### config.mk
export PLATFORM = ihp-sg13g2
export DESIGN_NAME = uart_tx
export DESIGN_NICKNAME = d
export VERILOG_FILES = /design/src/rtl/uart_pkg.sv /design/src/rtl/uart_tx_fsm.sv /design/src/rtl/uart_tx.sv
export SDC_FILE = /design/constraint.sdc
export NUM_CORES = 1
export LEC_CHECK = 0
export BUFFER_PORTS_ARGS = -buffer_cell sg13g2_buf_2
export CORE_AREA = 18 18 81 84
export CTS_CLUSTER_SIZE = 4
export DETAILED_ROUTE_END_ITERATION = 8
export DIE_AREA = 0 0 99 102
export GPL_TIMING_DRIVEN = 1
export HOLD_SLACK_MARGIN = 0.06
export PLACE_DENSITY_LB_ADDON = 0.25
export SYNTH_ARGS = -nofsm -noshare
export SYNTH_HDL_FRONTEND = slang
export SYNTH_SLANG_ARGS = --single-unit
### constraint.sdc
create_clock -name CLK -period 3.1 [get_ports CLK]
set_input_delay 0.155 -clock CLK [delete_from_list [all_inputs] [get_ports CLK]]
set_output_delay 0.155 -clock CLK [all_outputs]
set_load 0.005 [all_outputs]
### src/rtl/uart_pkg.sv
// Shared definitions for the UART transmitter: FSM encoding, parity
// selectors, line levels and the parity helper.
package uart_pkg;

    typedef enum logic [2:0] {
        IDLE   = 3'd0,
        START  = 3'd1,
        DATA   = 3'd2,
        PARITY = 3'd3,
        STOP   = 3'd4
    } tx_state_e;

    localparam logic PAR_EVEN  = 1'b0;
    localparam logic PAR_ODD   = 1'b1;

    localparam logic START_BIT = 1'b0;
    localparam logic STOP_BIT  = 1'b1;
    localparam logic IDLE_LVL  = 1'b1;

    // data_xor is the reduction XOR of the data word; odd parity inverts it.
    function automatic logic parity_bit(input logic data_xor, input logic par_typ);
        logic bit_s;
        if (par_typ == PAR_ODD) begin
            bit_s = ~data_xor;
        end else begin
            bit_s = data_xor;
        end
        return bit_s;
    endfunction

endpackage

### src/rtl/uart_tx_fsm.sv
// Frame sequencer: state register, MSB-first bit counter and busy flag.
// Exposes next-state values so the datapath can register the line level.
module uart_tx_fsm
    import uart_pkg::*;
#(
    parameter  int width = 8,
    localparam int CNT_W = (width > 1) ? $clog2(width) : 1
) (
    input  logic             clk,
    input  logic             rst,
    input  logic             data_valid,
    input  logic             par_en,
    output logic             accept,
    output tx_state_e        state_d,
    output logic [CNT_W-1:0] cnt_d,
    output logic             busy
);

    tx_state_e        state_q;
    logic [CNT_W-1:0] cnt_q;
    logic             busy_q;

    // Next-state and bit-counter decode; requests outside IDLE are dropped.
    always_comb begin
        state_d = state_q;
        cnt_d   = cnt_q;
        accept  = 1'b0;
        case (state_q)
            IDLE: begin
                if (data_valid) begin
                    accept  = 1'b1;
                    state_d = START;
                    cnt_d   = CNT_W'(width - 1);
                end else begin
                    state_d = IDLE;
                end
            end
            START: begin
                state_d = DATA;
            end
            DATA: begin
                if (cnt_q == {CNT_W{1'b0}}) begin
                    if (par_en) begin
                        state_d = PARITY;
                    end else begin
                        state_d = STOP;
                    end
                end else begin
                    cnt_d = cnt_q - CNT_W'(1);
                end
            end
            PARITY: begin
                state_d = STOP;
            end
            STOP: begin
                state_d = IDLE;
            end
            default: begin
                state_d = IDLE;
                cnt_d   = {CNT_W{1'b0}};
            end
        endcase
    end

    // State, counter and busy registers with synchronous reset.
    always_ff @(posedge clk) begin
        if (rst) begin
            state_q <= IDLE;
            cnt_q   <= {CNT_W{1'b0}};
            busy_q  <= 1'b0;
        end else begin
            state_q <= state_d;
            cnt_q   <= cnt_d;
            busy_q  <= (state_d != IDLE);
        end
    end

    assign busy = busy_q;

endmodule

### src/rtl/uart_tx.sv
// UART transmitter top: word/parity latch, parity generation and the
// registered serial line, sequenced by uart_tx_fsm.
module uart_tx
    import uart_pkg::*;
#(
    parameter int width = 8
) (
    input  logic             CLK,
    input  logic             RST,
    input  logic [width-1:0] P_DATA,
    input  logic             DATA_VALID,
    input  logic             PAR_EN,
    input  logic             PAR_TYP,
    output logic             TX_OUT,
    output logic             busy
);

    localparam int CNT_W = (width > 1) ? $clog2(width) : 1;

    logic             accept_s;
    tx_state_e        state_d_s;
    logic [CNT_W-1:0] cnt_d_s;

    logic [width-1:0] data_q;
    logic [width-1:0] data_d;
    logic             par_en_q;
    logic             par_en_d;
    logic             par_typ_q;
    logic             par_typ_d;
    logic             tx_q;
    logic             tx_d;

    uart_tx_fsm #(
        .width (width)
    ) u_fsm (
        .clk        (CLK),
        .rst        (RST),
        .data_valid (DATA_VALID),
        .par_en     (par_en_q),
        .accept     (accept_s),
        .state_d    (state_d_s),
        .cnt_d      (cnt_d_s),
        .busy       (busy)
    );

    // Latch the word and frame options only on acceptance; the line level is
    // decoded from the values the state registers are about to take.
    always_comb begin
        if (accept_s) begin
            data_d    = P_DATA;
            par_en_d  = PAR_EN;
            par_typ_d = PAR_TYP;
        end else begin
            data_d    = data_q;
            par_en_d  = par_en_q;
            par_typ_d = par_typ_q;
        end
        case (state_d_s)
            IDLE:    tx_d = IDLE_LVL;
            START:   tx_d = START_BIT;
            DATA:    tx_d = data_d[cnt_d_s];
            PARITY:  tx_d = parity_bit(^data_d, par_typ_d);
            STOP:    tx_d = STOP_BIT;
            default: tx_d = IDLE_LVL;
        endcase
    end

    // Datapath registers; reset clears the latch and forces the line high.
    always_ff @(posedge CLK) begin
        if (RST) begin
            data_q    <= {width{1'b0}};
            par_en_q  <= 1'b0;
            par_typ_q <= PAR_EVEN;
            tx_q      <= IDLE_LVL;
        end else begin
            data_q    <= data_d;
            par_en_q  <= par_en_d;
            par_typ_q <= par_typ_d;
            tx_q      <= tx_d;
        end
    end

    assign TX_OUT = tx_q;

endmodule

==> results of run 1 <==
-- layout make-up --
cell class,count,share of cell area
clock buffer,5,0.0195
clock inverter,2,0.00468
timing repair buffer,20,0.0733
tie,18,0.0561
multi-input combinational,107,0.456
sequential,18,0.379
inverter,5,0.0117
-- worst max-delay path, delay by kind of cell (launching register included) --
| kind | cells | cell delay (ns) |
|---|---|---|
| and+or+nand+nor | 1 | 0.11 |
| DFF | 1 | 0.28 |
| AOI/OAI and AO/OA | 6 | 0.83 |
-- metrics by stage --
| stage | util | power [uW] | instance area [sq um] |
|---|---|---|---|
| finish | 0.581 | 531 | 2330 |
| global route | 0.581 | 559 | 2330 |
| CTS | 0.581 | 533 | 2330 |
| detailed placement | 0.567 | 448 | 2270 |
| global placement | 0.567 | 446 | 2270 |
| floorplan | - | 426 | 2170 |
-- path summary, 6_finish.rpt --
kind                    end  slack, ns
hold reg to reg   par_typ_q       0.31
hold / removal    par_typ_q       0.13
setup / recovery     TX_OUT       1.78
setup reg to reg     TX_OUT       1.78
-- where the power goes --
| part | internal (uW) | switching [uW] |
|---|---|---|
| clock network | 34.0 | 52.2 |
| logic | 44.2 | 52.4 |
| registers | 335 | 13.0 |
-- flip-flops by register name, indices dropped and copies added, names as in the netlist --
signal,flops
par_en_q,1
par_typ_q,1
u_fsm.busy,1
TX_OUT,1
u_fsm.state_q,3
data_q,8
u_fsm.cnt_q,3
-- cells in the final DEF, fill, tap and decap left out, drive strengths merged --
cell type,count
or2,2
mux2,2
nand2b,4
nor4,2
a21o,5
inv,7
nand3,5
o21ai,8
nor2b,5
dfrbpq,18
and3,1
a21oi,15
xnor2,9
buf,25
nor3,4
nand2,26
a221oi,4
nor2,9
tiehi,18
and2,6
-- cells by family (layout without fill, tap and decap cells) --
group / Yosys count / in the layout
DFF: 18 / 18
muxes: 2 / 2
other: 1 / 18
and+or+nand+nor: 64 / 64
AOI/OAI and AO/OA: 32 / 32
xor gates and xnor gates: 9 / 9
buffers and inverters: 10 / 32
-- routing by layer --
| layer | vias to the layer above | GRT usage | share of wire |
|---|---|---|---|
| Metal1 | 531 | - | - |
| Metal2 | 421 | 0.143 | 0.56 |
| Metal3 | 24 | 0.0810 | 0.41 |
| Metal4 | 0 | 0.000940 | 0.029 |
| Metal5 | - | 0 | 0 |
==> impl_results.md, run 1 <==
* Main combinational cell family by area after synthesis: simple AND/OR/NAND/NOR gates
* Max stage delay cell, worst path: a221oi_1
* Synth area leader: dfrbpq_1
* Clk pin slew, worst setup/hold paths at about 0.060 ns
* Setup violators final at 0
* Setup CP Type: flop to flop
* Worst Path Arrival at roughly 1.4 ns
* PnR worst setup slack at approximately 1.8 ns
* Min-Delay Path Class: primary input to flop
* Post-synthesis compound-gate area fraction at 0.161
* Mean Syn Cell Area at 15.1 sq um
* R2R cell count at 7
* First-pass GRT wire length at slightly below 6000 um
* RSZ-0062 raised after global routing: no
* Synth top area cells: dfrbpq_1 (43%), nand2_1 (9.2%), a21oi_1 (6.6%), xnor2_1 (6.4%), o21ai_1 (3.5%)
* DP HPWL at between 2000 and 3000 um
* Critical Path End Type: flop
* FF-to-FF Start: u_fsm.cnt_q[0]
* Synth cell count leaders: nand2_1 (26), dfrbpq_1 (18), a21oi_1 (15), xnor2_1 (9), o21ai_1 (8)
* Count leader, synth: nand2_1
* Max cap viols at 0
* Detail Route Metal3 WL at approximately 1400 um
* Status: finished, final reports clean
* Antenna fix cells at 0
* Leak at about 0.11 uW
* Nets at around 190
* Share of cells above drive strength 1 at 0.149
* Worst hold margin at around 0.13 ns
* Max Fclk at about 760 MHz
* Critical Path Source Type: flop
* Seq. cell area at around 880 sq um
* Die area at ~10000 sq um
* Cells after DPL at 168
* Layout Cells excl Fill at between 150 and 200
* TAP cells at 0
* Initial Utilization at 0.511
* Post-Syn Area at approximately 2000 sq um
* Drt pass-1 iters at 4
* Post-CTS Resized at 0
* FF+latch count, synth at 18
* Final Hold Violating Endpoints at 0
* Synth warnings at 1
* Area grow syn2layout at 13.6%
* DR vias/cell at between 5 and 6
* ANT nets after route at 0
* Hold buffer count at cts at 0
* Clk root buf: buf_2
* Largest net degree at the start of global routing at 9
* Multi-input gate area at ~1100 sq um
* Seq/Total Area, Yosys at 0.430
* Placer Congestion at between 0.4 and 0.5
* Mapped Cells at about 140
* Drt wl/cell at 20.2 um
* Port bufs at 14
* Post-synth top area share at 0.430
* # Post-CTS Setup Buffers at 0
* Rows at 17
* Critical Path Start: u_fsm.cnt_q[0]
* Clock latency on the worst-skew pair at around 0.20 ns
* 1st-iter DRT viols at 62
* Core box area at ~4000 sq um
* Metal4 routed WL at about 100 um
* Max-fanout violation count at 0
* Max stage delay on crit path at ~0.32 ns
* Pre-CTS setup slack at 1.83 ns
* Final TNS setup at 0 ns
* Routed vias at about 1000
* Congestion Overflow GR at 0
* Die Y at about 100 um
* CTS H-Tree Depth at 2
* Power Density at roughly 230 nW/um^2
* Hold Path Origin: PAR_TYP
* Routed Wire Length at approximately 3500 um
* CP required at between 3 and 4 ns
* Predominant post-synthesis flop cell: dfrbpq_1
* Period utilization at 0.426
* Post-layout minimum cycle time at 1.32 ns
* Initial antenna violation count at 0
* Mux share of post-synthesis cell area at 0.0177
* Die Wd at roughly 100 um
* Worst VDD drop at 2.78 mV
* Clock buffer depth at 2
* Residual DRC at 0
* Crit path max fanout at 7
* Ports at 15
* Slew Limit Fails at 0
* Cell mode on critical path: a21o_1
* Worst-Margin Slew at roughly 0.35 ns
* Critical path, cell by cell: nor2_2 -> a21o_1 -> a221oi_1 -> a21o_1 -> a21o_1 -> a221oi_1 -> o21ai_1
* WL Metal2 at 1980 um
* Netlist cell types at 26
* Xor/xnor cell area share of the yosys netlist at 0.0638
* CTS tree: done
* WHS Path Cells at 3
* Total GRT Usage at 0.0548
* Layout filler cell count at around 240
* TritonCTS buffer count at 5
* Layout Skew at between 0.01 and 0.015 ns
* Clock sinks at 18
* Vias in the first global route at ~1000
* Simple-gate share of the synthesized area at 0.275
* Worst rel slew slack at 0.860
Power figures use the tool's default switching activity.
==> inputs of run 2 (changes only) <==
--- a/config.mk
+++ b/config.mk
@@ -5,11 +5,12 @@
 export SDC_FILE = /design/constraint.sdc
 export NUM_CORES = 1
 export LEC_CHECK = 0
+export ABC_AREA = 1
 export BUFFER_PORTS_ARGS = -buffer_cell sg13g2_buf_2
-export CORE_AREA = 18 18 81 84
+export CORE_MARGIN = 18
+export CORE_UTILIZATION = 52
 export CTS_CLUSTER_SIZE = 4
 export DETAILED_ROUTE_END_ITERATION = 8
-export DIE_AREA = 0 0 99 102
 export GPL_TIMING_DRIVEN = 1
 export HOLD_SLACK_MARGIN = 0.06
 export PLACE_DENSITY_LB_ADDON = 0.25
==> constraint.sdc (replaced) <==
create_clock -name CLK -period 1.15 [get_ports CLK]
set_input_delay 0.0575 -clock CLK [delete_from_list [all_inputs] [get_ports CLK]]
set_output_delay 0.0575 -clock CLK [all_outputs]
set_load 0.005 [all_outputs]
==> run 2 against run 1 <==
Net effect: the run now ends with negative setup slack unresolved; cell count grew 33%; synthesized cell count grew 8.1%; fmax up 3.4%; flip-flop and latch count did not move; wire length grew 9.6%; critical path depth rose by 2; combinational power grew to 5.4 times the previous value; first-iteration DRC count rose by 69%; synthesized area is 1.8% lower; critical path type unchanged.
==> impl_results.md, run 2 <==
* Core box area at 3740 sq um (-6.6%)
* Clock buffer depth at 2 (unchanged)
* Worst VDD drop at 5.85 mV (+110%)
* Mean Syn Cell Area at 13.7 sq um (-9.1%)
* Clk root buf: buf_2
* TAP cells at 0 (unchanged)
* Nets at 245 (+30%)
* Count leader, synth: nand2_1
* Routed vias at 1182 (+21%)
* Violated checks: negative setup slack
* FF+latch count, synth at 18 (unchanged)
* Mapped Cells at 147 (+8.1%)
* Critical Path Source Type: flop
* Max reg flops at 8 (unchanged)
* Crit path max fanout at 8 (+1)
* DR vias/cell at 5.09 (-8.6%)
* Status: finished, violations left
* Synth cell count leaders: nand2_1 (29), nor2_1 (20), dfrbpq_1 (18), nand3_1 (16)
* Total GRT Usage at 0.0639 (+0.00917)
* Rows at 16 (-1)
* CTS H-Tree Depth at 2 (unchanged)
* Routed Wire Length at 3870 um (+9.6%)
* DP HPWL at 2870 um (+3.7%)
* R2R Setup Slk at -0.13 ns (-1.91 ns)
* Max cap viols at 0 (unchanged)
* Layout Skew at 0.00768 ns (-0.00444 ns)
* Die Wd at 98.2 um (-0.80%)
* Max Fclk at 782 MHz (+3.4%)
* Power Density at 622 nW/um^2 (+170%)
* Setup CP Type: flop to flop
* Drt wl/cell at 16.7 um (-17%)
* Worst-Margin Slew at 0.187 ns (-0.164 ns)
* Predominant post-synthesis flop cell: dfrbpq_1
* WHS Path Cells at 3 (unchanged)
* Top reg by flops: data_q
* Synth warnings at 1 (unchanged)
* Post-route cell area at 2730 sq um (+17%)
* Die Y at 98.2 um (-3.7%)
* Commonest non-fill, non-tap cell in the layout: buf_1
* ANT nets after route at 0 (unchanged)
* Pre-CTS setup slack at -0.128 ns (-1.96 ns)
* Pwr Total at 1700 uW (+220%)
* Final Hold Violating Endpoints at 0 (unchanged)
* First-pass GRT wire length at 6690 um (+12%)
* Initial Utilization at 0.537 (+0.0264)
* CTS tree: done
* Vias in the first global route at 1181 (+17%)
* Clock sinks at 18 (unchanged)
* Regs by FF count: data_q: 8 flops, u_fsm.cnt_q: 3 flops, u_fsm.state_q: 3 flops
* Post-layout minimum cycle time at 1.28 ns (-0.0435 ns)
* R2R cell count at 9 (+2)
* Hold Path Origin: P_DATA[6]
* Period utilization at 1.11 (+0.685)
* CP required at 1.23 ns (-1.95 ns)
* Area grow syn2layout at 35.9%
* Synth area leader: dfrbpq_1
* Congestion Overflow GR at 0 (unchanged)
* Min-Delay Path Class: primary input to flop
* TritonCTS buffer count at 5 (unchanged)
* Die area at 9640 sq um (-4.5%)
* Share of cells above drive strength 1 at 0.185 (+0.0368)
* Initial antenna violation count at 0 (unchanged)
* Synth top area cells: dfrbpq_1 (44%), nand2_1 (10%), nand3_1 (7.2%), nor2_1 (7.2%), a21oi_1 (5.4%)
* Clk pin slew, worst setup/hold paths at 0.06 ns (about the same)
* RSZ-0062 raised after global routing: yes
* Leak at 0.0777 uW (-31%)
* Port bufs at 14 (unchanged)
* Clock latency on the worst-skew pair at 0.19 ns (about the same)
* Crit Reg-Reg Endpoint: TX_OUT
* Worst Path Arrival at 1.36 ns (-0.04 ns)
* Seq/Total Area, Yosys at 0.438 (+0.00776)
* Hold endpoint: data_q[6]
* Worst rel slew slack at 0.925 (+0.0655)
* Max-fanout violation count at 0 (unchanged)
* Most frequent cells in the layout: buf_1 (41), nand2_1 (25), buf_2 (23)
* Setup violators final at 1 (+1)
* Critical Path End Type: flop
* Antenna fix cells at 0 (unchanged)
* Residual DRC at 0 (unchanged)
* Placer Congestion at 0.455 (-4.0%)
* Post-Syn Area at 2010 sq um (-1.8%)
* Netlist cell types at 22 (-15%)
* Ports at 15 (unchanged)
* Placed Area at 2540 sq um (+12%)
* FF-to-FF Start: u_fsm.state_q[2]
* 1st-iter DRT viols at 105 (+69%)
* Drt pass-1 iters at 4 (unchanged)
* Slew Limit Fails at 0 (unchanged)
* PnR worst setup slack at -0.128 ns (-1.91 ns)
* Largest net degree at the start of global routing at 9 (unchanged)
* Post-synth top area share at 0.438 (+0.00776)
[run 2: cell count changes after synthesis, sizes merged, moves of 4 or more]
cell / change
inv: +8
a21o: -5
a221oi: -4
nor2: +12
nand2: +4
nand3: +11
nor2b: -5
nand2b: +8
and2: -4
[run 2: area by class of cell]
cell class / count / area, sq um
clock inverter: 2 / 10.9
tie: 18 / 131
clock buffer: 5 / 45.4
timing repair buffer: 65 / 579
sequential: 18 / 887
multi-input combinational: 111 / 1010
fill: 188 / 1010
inverter: 13 / 72.6
[run 2: routing by layer]
metal   GRT usage  wire length, um  share of wire  vias up
Metal1          -                -              -      632
Metal2      0.174             2100           0.54      506
Metal3     0.0905             1510           0.39       44
Metal4    0.00208              260          0.067        0
Metal5          0                0              0        -
[run 2: power breakdown]
part | internal (uW) | total [uW] | switching [uW]
Sequential | 930 | 947 | 17.2
Combinational | 248 | 524 | 276
Clock | 91.6 | 230 | 138
Total | 1270 | 1700 | 431
[run 2: metrics by stage]
stage | util | cells | hold WS (ns) | setup TNS (ns)
final | 0.730 | 232 | 0.0833 | -0.128
after global routing | 0.730 | 232 | 0.0610 | -0.285
after CTS | 0.722 | 231 | 0.0706 | -0.0981
after floorplan | - | 164 | 0.110 | -0.129
after global placement | 0.678 | 217 | 0.253 | -0.0828
after detailed placement | 0.678 | 217 | 0.259 | -0.128
[run 2: timing repair]
item                                    CTS  global route
gates resized for setup                   8             7
pin swaps                                 9             2
setup buffers                             5             1
hold endpoints to repair                  5             0
cloned                                    0             0
hold buffers                              2             0
endpoints found under the setup margin    1             2
[run 2: worst max path at each step]
stage,startpoint,slack (ns),cells past startpoint,end
after floorplan,u_fsm.state_q[2],-0.13,10,TX_OUT
after global placement,u_fsm.state_q[1],-0.08,9,TX_OUT
after detailed placement,u_fsm.state_q[1],-0.13,12,TX_OUT
after CTS,u_fsm.state_q[2],-0.1,9,TX_OUT
after global routing,u_fsm.state_q[2],-0.27,12,TX_OUT
final,u_fsm.state_q[2],-0.13,9,TX_OUT
[run 2: kinds of logic (layout without fill, tap and decap cells)]
family          after synthesis  after routing  share of synthesized area
compound gates               19             19                     0.0857
flops                        18             18                      0.438
buf+inv                      17             85                     0.0784
xor+xnor                      7              7                     0.0505
other cells                   1             18                    0.00361
simple gates                 85             85                      0.344
[run 2: critical path, stage by stage, from the launching register on]
cell and delay, ns:
dfrbpq_2 0.20, nor2_2 0.08, nand2_2 0.10, buf_8 0.10, o21ai_1 0.17, xnor2_1 0.17
xnor2_1 0.13, nand3_1 0.11, nand3_1 0.07, nand2_1 0.04
==> inputs of run 3 (changes only) <==
--- a/config.mk
+++ b/config.mk
@@ -14,6 +14,7 @@
 export GPL_TIMING_DRIVEN = 1
 export HOLD_SLACK_MARGIN = 0.06
 export PLACE_DENSITY_LB_ADDON = 0.25
+export SETUP_SLACK_MARGIN = 0.5
 export SYNTH_ARGS = -nofsm -noshare
 export SYNTH_HDL_FRONTEND = slang
 export SYNTH_SLANG_ARGS = --single-unit
==> run 3 against run 2 <==
Net effect: the flow still finishes with violations (negative setup slack); critical path depth is 3 higher; critical path type unchanged; global-route usage is 0.33 points higher; register-to-register slack hardly changed; via count is 4.7% higher.
==> impl_results.md, run 3 (synthesis gave the netlist of run 2 again) <==
* Max Fclk at 777 MHz (-0.67%)
* Clock buffer depth at 2 (unchanged)
* Top reg by flops: data_q
* Vias in the first global route at 1174 (-0.59%)
* Worst-Margin Slew at 0.202 ns (+0.0153 ns)
* Drt wl/cell at 18.6 um (+11%)
* Critical Path Source Type: flop
* Clk pin slew, worst setup/hold paths at 0.06 ns (about the same)
* Combinational Power Share at 0.329 (+0.021)
* Flop pwr share at 0.529 (-0.028)
* NetSw at 489 uW (+13%)
* Internal power at 1310 uW (+3.4%)
* Clk root buf: buf_2
* Routed Wire Length at 4440 um (+15%)
* Max-fanout violation count at 0 (unchanged)
* Residual DRC at 0 (unchanged)
* Worst Path Arrival at 1.38 ns (+0.02 ns)
* Routed vias at 1238 (+4.7%)
* Sw Ratio at 0.271 (+0.0179)
* Metal4 routed WL at 320 um (+23%)
* TAP cells at 0 (unchanged)
* FF-to-FF Start: u_fsm.state_q[1]
* DP HPWL at 3060 um (+6.5%)
* Power Density at 619 nW/um^2 (-0.45%)
* Regs by FF count: data_q: 8 flops, u_fsm.cnt_q: 3 flops, u_fsm.state_q: 3 flops
* Status: finished, violations left
* Leak at 0.0706 uW (-9.1%)
* Nets at 251 (+2.4%)
* Final TNS setup at -0.137 ns (-0.00859 ns)
* Die Y at 98.2 um (unchanged)
* Die area at 9640 sq um (unchanged)
* Congestion Overflow GR at 0 (unchanged)
* Setup CP Type: flop to flop
* Period utilization at 1.12 (+0.00747)
* Final Hold Violating Endpoints at 0 (unchanged)
* Total GRT Usage at 0.0673 (+0.00335)
* Critical Path Start: u_fsm.state_q[1]
* Ports at 15 (unchanged)
* Slew Limit Fails at 0 (unchanged)
* Worst hold margin at 0.0451 ns (-0.0381 ns)
* CTS tree: done
* Share of cells above drive strength 1 at 0.301 (+0.116)
* Min-Delay Path Class: primary input to flop
* Layout Skew at 0.00394 ns (-0.00374 ns)
* Max reg flops at 8 (unchanged)
* Drt pass-1 iters at 4 (unchanged)
* 1st-iter DRT viols at 140 (+33%)
* Port bufs at 14 (unchanged)
* Worst rel slew slack at 0.919 (-0.00610)
* PnR worst setup slack at -0.137 ns (-0.00859 ns)
* Die Wd at 98.2 um (unchanged)
* Rows at 16 (unchanged)
* Pre-CTS setup slack at -0.123 ns (+0.00465 ns)
* Core box area at 3740 sq um (unchanged)
* Initial antenna violation count at 0 (unchanged)
* RSZ-0062 raised after global routing: yes
* WL Metal2 at 2500 um (+19%)
* First-pass GRT wire length at 6870 um (+2.7%)
* Initial Utilization at 0.537 (unchanged)
* DR vias/cell at 5.18 (+1.7%)
* Most frequent cells in the layout: buf_1 (42), buf_2 (27), tiehi (18), nand2_1 (18), nand3_1 (16)
* Commonest non-fill, non-tap cell in the layout: buf_1
* Max cap viols at 0 (unchanged)
* Hold Path Origin: RST
* ANT nets after route at 0 (unchanged)
* Area grow syn2layout at 44.5%
* Placer Congestion at 0.454 (-0.13%)
* Antenna fix cells at 0 (unchanged)
* Clock sinks at 18 (unchanged)
* Detail Route Metal3 WL at 1620 um (+7.4%)
* Critical Path End Type: flop
* Setup violators final at 1 (unchanged)
* Hold buffer count at cts at 3 (+1)
* CP required at 1.24 ns (about the same)
* Crit path max fanout at 5 (-3)
* Post-layout minimum cycle time at 1.29 ns (+0.00859 ns)
* CTS H-Tree Depth at 2 (unchanged)
* Largest net degree at the start of global routing at 9 (unchanged)
* Clock share of power at 0.142 (+0.007)
* Pwr Total at 1800 uW (+5.9%)
* Violated checks: negative setup slack
* Worst VDD drop at 7.25 mV (+24%)
* Clock latency on the worst-skew pair at 0.20 ns (about the same)
* TritonCTS buffer count at 5 (unchanged)
-- run 3: path summary, 6_finish.rpt --
kind / slack, ns / end / cells past startpoint
setup / recovery: -0.14 / TX_OUT / 12
hold / removal: 0.05 / u_fsm.state_q[2] / 2
setup reg to reg: -0.14 / TX_OUT / 12
hold reg to reg: 0.36 / par_en_q / 2
-- run 3: per-layer routing --
metal / vias up / share of wire / GRT usage
Metal1: 649 / - / -
Metal2: 534 / 0.56 / 0.193
Metal3: 53 / 0.36 / 0.0890
Metal4: 2 / 0.072 / 0.00156
Metal5: - / 0.0014 / 0
-- run 3: worst max-delay path: stages, from the launching register on --
cell and delay [ns]:
dfrbpq_2 0.20, nor2_2 0.10, nand2_2 0.10, buf_2 0.12, o21ai_1 0.15, buf_1 0.12
a21oi_1 0.07, nand2b_1 0.05, nand3_1 0.07, nand2_1 0.05, nor2_1 0.03, nor2_1 0.06
nand2_1 0.06
-- run 3: power groups by stage --
stage | clock network [uW] | registers [uW] | logic [uW]
floorplan | 0 | 961 | 340
global placement | 0 | 962 | 460
CTS | 257 | 950 | 521
detailed placement | 0 | 964 | 479
finish | 256 | 953 | 592
global route | 290 | 955 | 657
-- run 3: area by class of cell --
type	count	area [sq um]
Tie cell	18	131
Timing Repair Buffer	71	655
Clock buffer	6	52.6
Fill cell	171	836
Sequential cell	18	893
Inverter	13	76.2
Multi-Input combinational cell	111	1090
Clock inverter	2	10.9
-- run 3: repair_timing --
item | CTS | global route
pin swaps | 4 | 19
setup buffers | 7 | 10
setup endpoints to repair | 18 | 18
hold endpoints to repair | 2 | 2
gates resized for setup | 10 | 16
-- run 3: per-stage QoR --
stage | cell area, sq um | instances | utilization
global placement | 2570 | 211 | 0.685
detailed placement | 2570 | 211 | 0.685
floorplan | 2220 | 164 | -
global route | 2910 | 239 | 0.777
finish | 2910 | 239 | 0.777
CTS | 2770 | 229 | 0.740
